File: config.mk
export PLATFORM = ihp-sg13g2
export DESIGN_NAME = ifetch_queue
export DESIGN_NICKNAME = d
export VERILOG_FILES = /design/src/rtl/ifetch_queue.sv
export SDC_FILE = /design/constraint.sdc
export NUM_CORES = 1
export LEC_CHECK = 0
export ABC_AREA = 1
export BUFFER_PORTS_ARGS = -buffer_cell sg13g2_buf_2
export CELL_PAD_IN_SITES_DETAIL_PLACEMENT = 0
export CELL_PAD_IN_SITES_GLOBAL_PLACEMENT = 2
export CORE_MARGIN = 20
export CORE_UTILIZATION = 34
export DETAILED_ROUTE_END_ITERATION = 6
export PLACE_DENSITY_LB_ADDON = 0.1
export SYNTH_ARGS = -nofsm -noshare
export SYNTH_HDL_FRONTEND = slang
export SYNTH_SLANG_ARGS = --single-unit
File: constraint.sdc
create_clock -name clk -period 2.1 [get_ports clk]
set_input_delay 0.42 -clock clk [delete_from_list [all_inputs] [get_ports clk]]
set_output_delay 0.42 -clock clk [all_outputs]
set_load 0.01 [all_outputs]
File: src/rtl/ifetch_queue.sv
// Fetch stage: issues imem reads from pc and buffers returned words for decode.
// Define IFQ_BYPASS_EN to forward a response straight to decode when the queue is empty.
module ifetch_queue #(
  parameter int DEPTH = 4,
  parameter int AW    = 32,
  parameter int DW    = 32
) (
  input  logic          clk,
  input  logic          rst,
  input  logic [AW-1:0] pc,
  input  logic          fetch_en,
  output logic          pc_stall,
  input  logic          flush,
  output logic          imem_req,
  output logic [AW-1:0] imem_addr,
  input  logic [DW-1:0] imem_rdata,
  output logic          id_valid,
  input  logic          id_ready,
  output logic [DW-1:0] id_instr,
  output logic [AW-1:0] id_pc,
  output logic [AW-1:0] id_pc_inc
);

  localparam int PW = $clog2(DEPTH);

  logic [PW:0]   count;
  logic [PW-1:0] rd_ptr;
  logic [PW-1:0] wr_ptr;
  logic          inflight;
  logic [AW-1:0] inflight_pc;
  logic [DW-1:0] q_instr [DEPTH];
  logic [AW-1:0] q_pc    [DEPTH];

  logic [PW+1:0] used;
  logic          space;
  logic          accept;
  logic          resp;
  logic          byp;
  logic          push;
  logic          pop;

  // credit counts the in-flight read so a response always finds a slot
  assign used   = {1'b0, count} + {{(PW+1){1'b0}}, inflight};
  assign space  = used < (PW+2)'(DEPTH);
  assign accept = fetch_en & ~flush & ~rst & space;

  assign imem_req  = accept;
  assign imem_addr = pc;
  assign pc_stall  = fetch_en & ~flush & ~rst & ~space;

  assign resp = inflight & ~flush & ~rst;

`ifdef IFQ_BYPASS_EN
  assign byp = resp & (count == '0);
`else
  assign byp = 1'b0;
`endif

  assign push = resp & ~(byp & id_ready);
  assign pop  = (count != '0) & id_ready & ~flush & ~rst;

  assign id_valid  = (count != '0) | byp;
  assign id_instr  = byp ? imem_rdata  : q_instr[rd_ptr];
  assign id_pc     = byp ? inflight_pc : q_pc[rd_ptr];
  assign id_pc_inc = id_pc + AW'(1);

  always_ff @(posedge clk) begin
    if (rst) begin
      count       <= '0;
      rd_ptr      <= '0;
      wr_ptr      <= '0;
      inflight    <= 1'b0;
      inflight_pc <= '0;
      for (int i = 0; i < DEPTH; i++) begin
        q_instr[i] <= '0;
        q_pc[i]    <= '0;
      end
    end else if (flush) begin
      count    <= '0;
      rd_ptr   <= '0;
      wr_ptr   <= '0;
      inflight <= 1'b0;
    end else begin
      inflight <= accept;
      if (accept)
        inflight_pc <= pc;
      if (push) begin
        q_instr[wr_ptr] <= imem_rdata;
        q_pc[wr_ptr]    <= inflight_pc;
        wr_ptr          <= wr_ptr + PW'(1);
      end
      if (pop)
        rd_ptr <= rd_ptr + PW'(1);
      unique case ({push, pop})
        2'b10:   count <= count + (PW+1)'(1);
        2'b01:   count <= count - (PW+1)'(1);
        default: count <= count;
      endcase
    end
  end

endmodule

### After elaboration in Yosys (flattened, before gate mapping)

Memory sizes are Yosys's and may differ from the RTL's. A register that Yosys moved wholly into a read port is not among the register bits.
Cells that the tools add are included.

| operators by class | value |
|---|---|
| add/sub/neg operators | 6 |
| $lt $le $gt $ge | 1 |
| eq/ne operators | 2 |
| multiplexer cells | 17 |
| bitwise operators | 12 |
| reduce and logical (&&, ||, !) cells | 6 |

Operators by type and width:

| kind | count |
|---|---|
| $mux 32 | 2 |
| $reduce_or 32->1 | 2 |
| $add 32x1->32 const B | 1 |
| $mux 2 | 6 |
| $and 1x1->1 | 9 |
| $mux 1 | 8 |
| $pmux 3 s2 | 1 |
| $add 2x1->2 const B | 2 |
| $add 3x1->4 | 1 |
| $lt 4x3->1 const B | 1 |
| $add 3x1->3 const B | 1 |
| $not 1->1 | 3 |
| $reduce_bool 3->1 | 1 |
| $sub 3x1->3 const B | 1 |
| $eq 2x1->1 const B | 1 |
| $eq 2x2->1 const B | 1 |
| $reduce_and 2->1 | 1 |
| $reduce_bool 2->1 | 1 |
| $reduce_or 2->1 | 1 |

| word-level totals | value |
|---|---|
| register bits | 40 |
| memory bits (writable) | 256 |
| output and inout port bits | 131 |
| word-level logic and storage cells | 51 |
| memories kept | 2 |

Memories:

| memory | depth | bits a word | rd ports | clocked after Yosys merged registers in | wr ports | line | source |
|---|---|---|---|---|---|---|---|
| q_instr | 4 | 32 | 1 | 1 | 4 | 31 | `logic [DW-1:0] q_instr [DEPTH];` |
| q_pc | 4 | 32 | 1 | 1 | 4 | 32 | `logic [AW-1:0] q_pc [DEPTH];` |

### Logic depth before layout (Yosys ltp)

Gate-level depths: netlist of run 1.

| logic depth | value |
|---|---|
| depth after elaboration | 9 |
| gate-level depth with buffers | 18 |
| mapped depth without buffers | 15 |

### Least setup slack after synthesis of run 1

OpenSTA, ideal clock, no wires.

| timing | value |
|---|---|
| kind | reg2out |
| from | register (tool-made name) |
| to | output port id_pc_inc[28] |
| data arrival time | 1873 ps |
| required time | 1680 ps |
| setup slack | -193 ps |
| stages on the path, launching flop included | 18 |
| buffers on the path | 3 |
| path through | dfrbpq_1 buf_16 inv_16 buf_16 nand2_2 nor2b_1 a21oi_2 nand4_1 nor3_2 nand4_1 nor3_2 nand4_1 buf_4 nor3_2 nand2_2 inv_2 nand2_2 xnor2_1 |

RTL lines:

| item | line | source |
|---|---|---|
| end: declaration | 21 | `output logic [AW-1:0] id_pc_inc` |

==> reports/results.tsv, run 1 <==
stage	metric	value	unit
layout	diode count	0	
clocking	Max Buffers Root-to-Sink	3	
logic_synthesis	Yosys Warn Count	1	
hold_path	Min-Delay Path Class	reg2reg	
die	starting density of the core	34.5	%
routing	TritonRoute pass-1 iters	4	
placed_design	IO Port Bufs	199	
die	DIE HEIGHT	320	µm
setup_path	crit-path leading delay family	simple AND/OR/NAND/NOR gates	
global_route	first-pass GRT wire length	94100	µm
pwr	Leak	2780	nW
routing	Iter 0 DRT Violations	440	
logic_synthesis	Avg Cell Area, Syn	15.5	µm²
pwr	Clk network pwr share	38.8	%
setup_path	CP arrival	2.52	ns
layout	area grow syn2layout	32.1	%
die	TAP cells	0	
die	die area	0.102	mm²
layout	share of cells above drive strength 1	18.5	%
run_status	status	finished, violations left	
die	die extent in x	320	µm
timing	final hold violations	0	
pwr	NetSw	2.05	mW
placed_design	Final Wtd Congestion	0.529	
pwr	design internal power	11.4	mW
pwr	Sw Ratio	15.3	%
die	I/O pin total	200	
routing	Routed WL	61100	µm
routing	vias per inst	5.17	
routing	DR WL/cell	25.2	µm
routing	Vias	12500	
setup_path	R2R Path End	q_instr[0][24]	
setup_path	critical path endpoint	id_pc_inc[28]	
timing	post-route clock period utilization	140	%
logic_synthesis	sequential fraction of the synthesis area	54.9	%
clocking	Clock Latency Late Sink	0.27	ns
clocking	number of buffers created by CTS	47	
clocking	Root Buffer	buf_16	
timing	clk_skew	0.00797	ns
die	floorplan core area	0.0771	mm²
global_route	largest net degree at the start of global routing	9	
clocking	TritonCTS clock tree	done	
timing	f_max	0.340	GHz
setup_path	R2R depth	10	
layout	Final Util	45.6	%
logic_synthesis	Post-Syn Instances	1719	
placed_design	dpl hpwl	48300	µm
setup_path	Startpoint Class	register	
setup_path	slowest CP cell	dfrbpq_2	
layout	post-route cell area	0.0351	mm²
pwr	VDD IR max	0.00906	V
timing	final setup fails	24	
layout	nets@finish	2493	
timing	unrepaired setup endpoints after global routing	yes	
routing	Metal3 WL	28200	µm
routing	Metal4 WL	869	µm
logic_synthesis	Netlist cell types	28	
global_route	initial antenna violation count	0	
die	row count	73	
layout	commonest non-fill, non-tap cell in the layout	nand2_1	
setup_path	Critical Path Stages	20	
timing	max-fanout violation count	0	
timing	setup_tns	-15.53	ns
setup_path	CP Cell Sequence	buf_8 > nand2_2 > buf_1 > nand3_1 > nand2_1 > nor2_2 > nand4_1 > nor3_2 > nand4_1 > buf_2 > nor3_2 > nand4_1 > buf_4 > nor3_2 > buf_8 > nand2_2 > inv_2 > nand2_2 > xnor2_1 > buf_2	
global_route	gr ovfl total	0	
clocking	clock slew at reported path FFs	0.02	ns
timing	worst slew pin tran	0.354	ns
timing	Max transition margin	85.9	%
pwr	sequential power share	57.9	%
clocking	Hold Buf Count CTS	0	
logic_synthesis	Seq cells post-synth	298	
job	Max-Cap Viols	0	
setup_path	worst r2r src	inflight	
placed_design	Post-DP Area	0.0319	mm²
pwr	Logic pwr share	3.3	%
setup_path	critical path type	reg2out	
setup_path	critical path required time	1.68	ns
timing	max-slew violation count	0	
timing	Period minus WS final	2.94	ns
routing	DRC viols	0	
logic_synthesis	Synth Cell Area	0.0266	mm²
timing	final worst slack	-0.841	ns
global_route	total track usage	7.84	%
setup_path	worst-path fanout max	6	
routing	WL Metal2	32100	µm
clocking	H-tree depth	3	
layout	most frequent cells in the layout	nand2_1, tiehi, dfrbpq_1, buf_2, o21ai_1	
setup_path	critical path endpoint category	primary output	
hold_path	hold wc startpoint	q_instr[2][29]	
routing	antenna viol nets, final	0	
setup_path	CP peak stage delay	0.29	ns
setup_path	setup slack, reg-to-reg	0.66	ns
pwr	power per cell area	383	mW/mm²
global_route	vias in the first global route	13700	
run_status	violated checks	setup timing	
setup_path	Worst Path Buf+Inv	7	
clocking	clk sink count	298	
layout	filler cell count in the final layout	4806	
-- synthesized netlist by cell type --
| cell | count | area (µm²) |
|---|---|---|
| xnor2_1 | 17 | 247 |
| o21ai_1 | 251 | 2280 |
| nand3_1 | 38 | 345 |
| nor4_1 | 1 | 10.9 |
| inv_1 | 206 | 1120 |
| nor3_2 | 7 | 114 |
| inv_2 | 4 | 29.0 |
| buf_8 | 2 | 47.2 |
| nor3_1 | 6 | 54.4 |
| nand2_2 | 7 | 76.2 |
| nand2_1 | 381 | 2770 |
| dfrbpq_1 | 298 | 14600 |
| nand2b_1 | 3 | 27.2 |
| buf_2 | 4 | 36.3 |
| a22oi_1 | 35 | 380 |
| buf_4 | 1 | 14.5 |
| mux2_1 | 64 | 1160 |
| buf_1 | 130 | 943 |
| tiehi | 1 | 7.26 |
| nor2_1 | 99 | 719 |
| a21oi_2 | 1 | 14.5 |
| inv_16 | 1 | 34.5 |
| nor2_2 | 3 | 32.7 |
| and3_1 | 1 | 12.7 |
| nand4_1 | 8 | 87.1 |
| a21oi_1 | 140 | 1270 |
| nor2b_1 | 8 | 72.6 |
| buf_16 | 2 | 90.7 |
-- final cells by class --
cell class,instances,area (µm²),share of cell area (%)
repair buffers,498,5050,14.4
clock buffers,50,2270,6.46
multi-input cells,1070,9820,28.0
inverters,211,1210,3.46
flip-flops and latches,298,14600,41.6
tie cells,298,2160,6.16
-- logic make-up (layout without fill, tap and decap cells) --
family                 after synthesis  after routing  synth area share, %
AO/OA/AOI/OAI                      427            427                 14.8
XOR/XNOR                            17             17                0.928
buffers and inverters              350            759                 8.71
flip-flops                         298            298                 54.9
multiplexers                        64             64                 4.37
other                                1            298               0.0273
AND/OR/NAND/NOR                    562            562                 16.2
-- routing by layer --
| metal | track usage (%) | vias to the layer above | part of all wire [%] |
|---|---|---|---|
| Metal1 | - | 6881 | - |
| Metal2 | 18.5 | 5547 | 52 |
| Metal3 | 13.4 | 109 | 46 |
| Metal4 | 0 | 0 | 1.4 |
| Metal5 | 0 | - | 0 |
-- what timing repair did --
item / in CTS / in global routing
setup buffers: 25 / 17
gates cloned: 0 / 0
pin swaps: 3 / 22
resized for setup: 53 / 109
endpoints found under the setup margin: 68 / 79
-- registers in the layout, indices dropped and copies added (netlist names), named ones only --
register,cells
count,3
inflight,1
inflight_pc,32
q_instr,128
q_pc,128
rd_ptr,2
wr_ptr,2
-- worst min-delay path by stage --
stage,depth (start not counted),to
final,2,q_instr[2][29]
after global routing,2,q_instr[2][21]
after CTS,2,q_instr[2][29]
after detailed placement,2,q_instr[0][27]
after global placement,2,q_instr[0][0]
after floorplan,2,q_pc[2][10]
-- power by group through the flow --
| stage | combinational [mW] | clock, mW | sequential [mW] |
|---|---|---|---|
| after floorplan | 0.240 | 0 | 7.84 |
| after global placement | 0.437 | 0 | 7.84 |
| after detailed placement | 0.438 | 0 | 7.84 |
| after CTS | 0.440 | 5.31 | 7.78 |
| after global routing | 0.502 | 5.52 | 7.78 |
| final | 0.441 | 5.22 | 7.78 |
-- per-stage QoR --
stage          hold slack (ns)  power [mW]  worst slack, ns  cells
3_3_place_gp             0.278        8.28           -0.565   2356
4_1_cts                  0.289        13.5           -0.865   2430
3_5_place_dp             0.281        8.28           -0.587   2356
5_1_grt                  0.297        13.8            -1.09   2425
6_report                 0.283        13.4           -0.841   2425
2_1_floorplan            0.268        8.08           -0.159   2016
-- worst register-to-register path: stages, from the launching register on --
cell and delay, ns:
dfrbpq_1 0.22, inv_1 0.05, nor2_1 0.06, inv_1 0.09, nor3_1 0.05, buf_1 0.07
nor2_1 0.28, buf_4 0.25, buf_4 0.14, nand2_1 0.06, o21ai_1 0.04
No activity file was read; power rests on OpenSTA's default activity.
==> inputs of run 2 (changes only) <==
SKIP_CTS_REPAIR_TIMING = 1   (was default)
==> reports/results.tsv, run 2 (same netlist as run 1, synthesis figures left out) <==
stage	metric	value	unit	change
run_status	status	finished, violations left		
run_status	violated checks	setup timing		
setup_path	CP arrival	2.45	ns	-0.07 ns
routing	antenna viol nets, final	0		unchanged
die	I/O pin total	200		unchanged
timing	f_max	0.349	GHz	+2.5%
pwr	Leak	2790	nW	+0.20%
timing	setup_tns	-13.08	ns	+2.45 ns
layout	most frequent cells in the layout	nand2_1, tiehi, dfrbpq_1, buf_2, o21ai_1		
setup_path	worst-path fanout max	8		+2
setup_path	Startpoint Class	register		
layout	Final Util	45.3	%	-0.28 points
routing	Routed WL	60900	µm	-0.34%
setup_path	setup slack, reg-to-reg	0.64	ns	-0.02 ns
timing	max-slew violation count	0		unchanged
clocking	H-tree depth	3		unchanged
layout	commonest non-fill, non-tap cell in the layout	nand2_1		
setup_path	critical path required time	1.68	ns	about the same
layout	area grow syn2layout	31.3	%	
timing	final hold violations	0		unchanged
clocking	TritonCTS clock tree	done		
job	Max-Cap Viols	0		unchanged
timing	Max transition margin	85.6	%	-0.28 points
pwr	power per cell area	385	mW/mm²	+0.61%
clocking	Root Buffer	buf_16		
setup_path	CP peak stage delay	0.20	ns	-0.09 ns
timing	post-route clock period utilization	137	%	-3.5 points
layout	Finished Layout Cells	2427		+0.082%
routing	DR WL/cell	25.1	µm	-0.43%
routing	Metal4 WL	822	µm	-5.4%
global_route	gr ovfl total	0		unchanged
die	DIE HEIGHT	320	µm	unchanged
die	die extent in x	320	µm	unchanged
timing	final setup fails	26		+8.3%
global_route	largest net degree at the start of global routing	9		unchanged
setup_path	critical path type	reg2out		
global_route	initial antenna violation count	0		unchanged
layout	biggest regs	q_instr: 128 flops, q_pc: 128 flops, inflight_pc: 32 flops		
clocking	Max Buffers Root-to-Sink	3		unchanged
clocking	number of buffers created by CTS	47		unchanged
routing	DRC viols	0		unchanged
clocking	Clock Latency Late Sink	0.27	ns	about the same
routing	vias per inst	5.18		+0.10%
timing	Period minus WS final	2.87	ns	-0.0726 ns
timing	unrepaired setup endpoints after global routing	yes		
timing	worst slew pin tran	0.361	ns	+0.00695 ns
die	row count	73		unchanged
hold_path	Min-Delay Path Class	reg2reg		
layout	nets@finish	2495		+0.080%
die	TAP cells	0		unchanged
global_route	total track usage	7.78	%	-0.052 points
global_route	first-pass GRT wire length	93400	µm	-0.69%
pwr	VDD IR max	0.00909	V	+0.38%
setup_path	slowest CP cell	dfrbpq_2		
routing	Metal3 WL	28200	µm	about the same
setup_path	cell mode on critical path	nand2_2		
timing	clk_skew	0.00816	ns	+0.000192 ns
placed_design	placed cell count	2356		unchanged
timing	max-fanout violation count	0		unchanged
placed_design	Place WS	-0.587	ns	unchanged
placed_design	Final Wtd Congestion	0.529		unchanged
timing	final worst slack	-0.768	ns	+0.0726 ns
die	die area	0.102	mm²	unchanged
placed_design	IO Port Bufs	199		unchanged
routing	Vias	12600		+0.18%
setup_path	critical path endpoint category	primary output		
routing	Iter 0 DRT Violations	464		+5.5%
die	starting density of the core	34.5	%	unchanged
clocking	clock slew at reported path FFs	0.02	ns	about the same
timing	worst hold slack	0.283	ns	+0.00000700 ns
die	floorplan core area	0.0771	mm²	unchanged
routing	TritonRoute pass-1 iters	4		unchanged
setup_path	Worst Path Buf+Inv	8		+1
placed_design	dpl hpwl	48300	µm	unchanged
global_route	vias in the first global route	13600		-0.56%
setup_path	CP Cell Sequence	buf_16 > inv_16 > buf_8 > nand2_2 > buf_1 > nand3_1 > nand2_2 > nor2_2 > nand4_1 > nor3_2 > nand4_1 > nor3_2 > nand4_1 > buf_4 > nor3_2 > buf_8 > nand2_2 > inv_2 > nand2_2 > xnor2_1 > buf_2		
layout	diode count	0		unchanged
clocking	clk sink count	298		unchanged
layout	share of cells above drive strength 1	18.0	%	-0.51 points
setup_path	crit-path leading delay family	simple AND/OR/NAND/NOR gates		
routing	WL Metal2	31900	µm	-0.44%
[run 2: cell count changes in the layout (fill, tap and decap cells not counted), moves of 3 or more]
cell	delta
inv_4	-3
nand2_2	-3
nand2_1	+3
buf_8	-9
buf_1	+10
[run 2: cell type report]
class | instances | area, µm²
clock buffers | 50 | 2270
fillers | 4815 | 42200
inverters | 211 | 1210
multi-input cells | 1070 | 9810
flip-flops and latches | 298 | 14600
tie cells | 298 | 2160
repair buffers | 500 | 4850
[run 2: stage by stage]
stage,area (µm²),total power [mW]
final,34900,13.4
after global placement,31900,8.28
after global routing,34900,13.8
after detailed placement,31900,8.28
after CTS,34100,13.5
after floorplan,28800,8.08
[run 2: tightest hold or removal path: cells and delay by family (launching register included)]
kind	cells	cell delay [ns]
flip-flops	1	0.17
AND/OR/NAND/NOR	1	0.04
AO/OA/AOI/OAI	1	0.04
[run 2: final timing paths]
| kind | to | start | cells past startpoint |
|---|---|---|---|
| worst max-delay path | id_pc_inc[28] | register | 21 |
| worst min-delay path | q_instr[2][29] | q_instr[2][29] | 2 |
| worst max register to register | q_instr[0][24] | inflight | 10 |
| worst min register to register | q_instr[2][29] | q_instr[2][29] | 2 |
[run 2: where the power goes]
| group | total [mW] | internal [mW] | switching [mW] |
|---|---|---|---|
| combinational | 0.440 | 0.159 | 0.280 |
| clock | 5.22 | 3.46 | 1.76 |
| sequential | 7.78 | 7.77 | 0.0135 |
[run 2: layer usage]
layer	GRT usage [%]	share of wire [%]	up-vias
Metal5	0	0	-
Metal4	0	1.3	0
Metal3	13.4	46	115
Metal2	18.2	52	5560
Metal1	-	-	6885
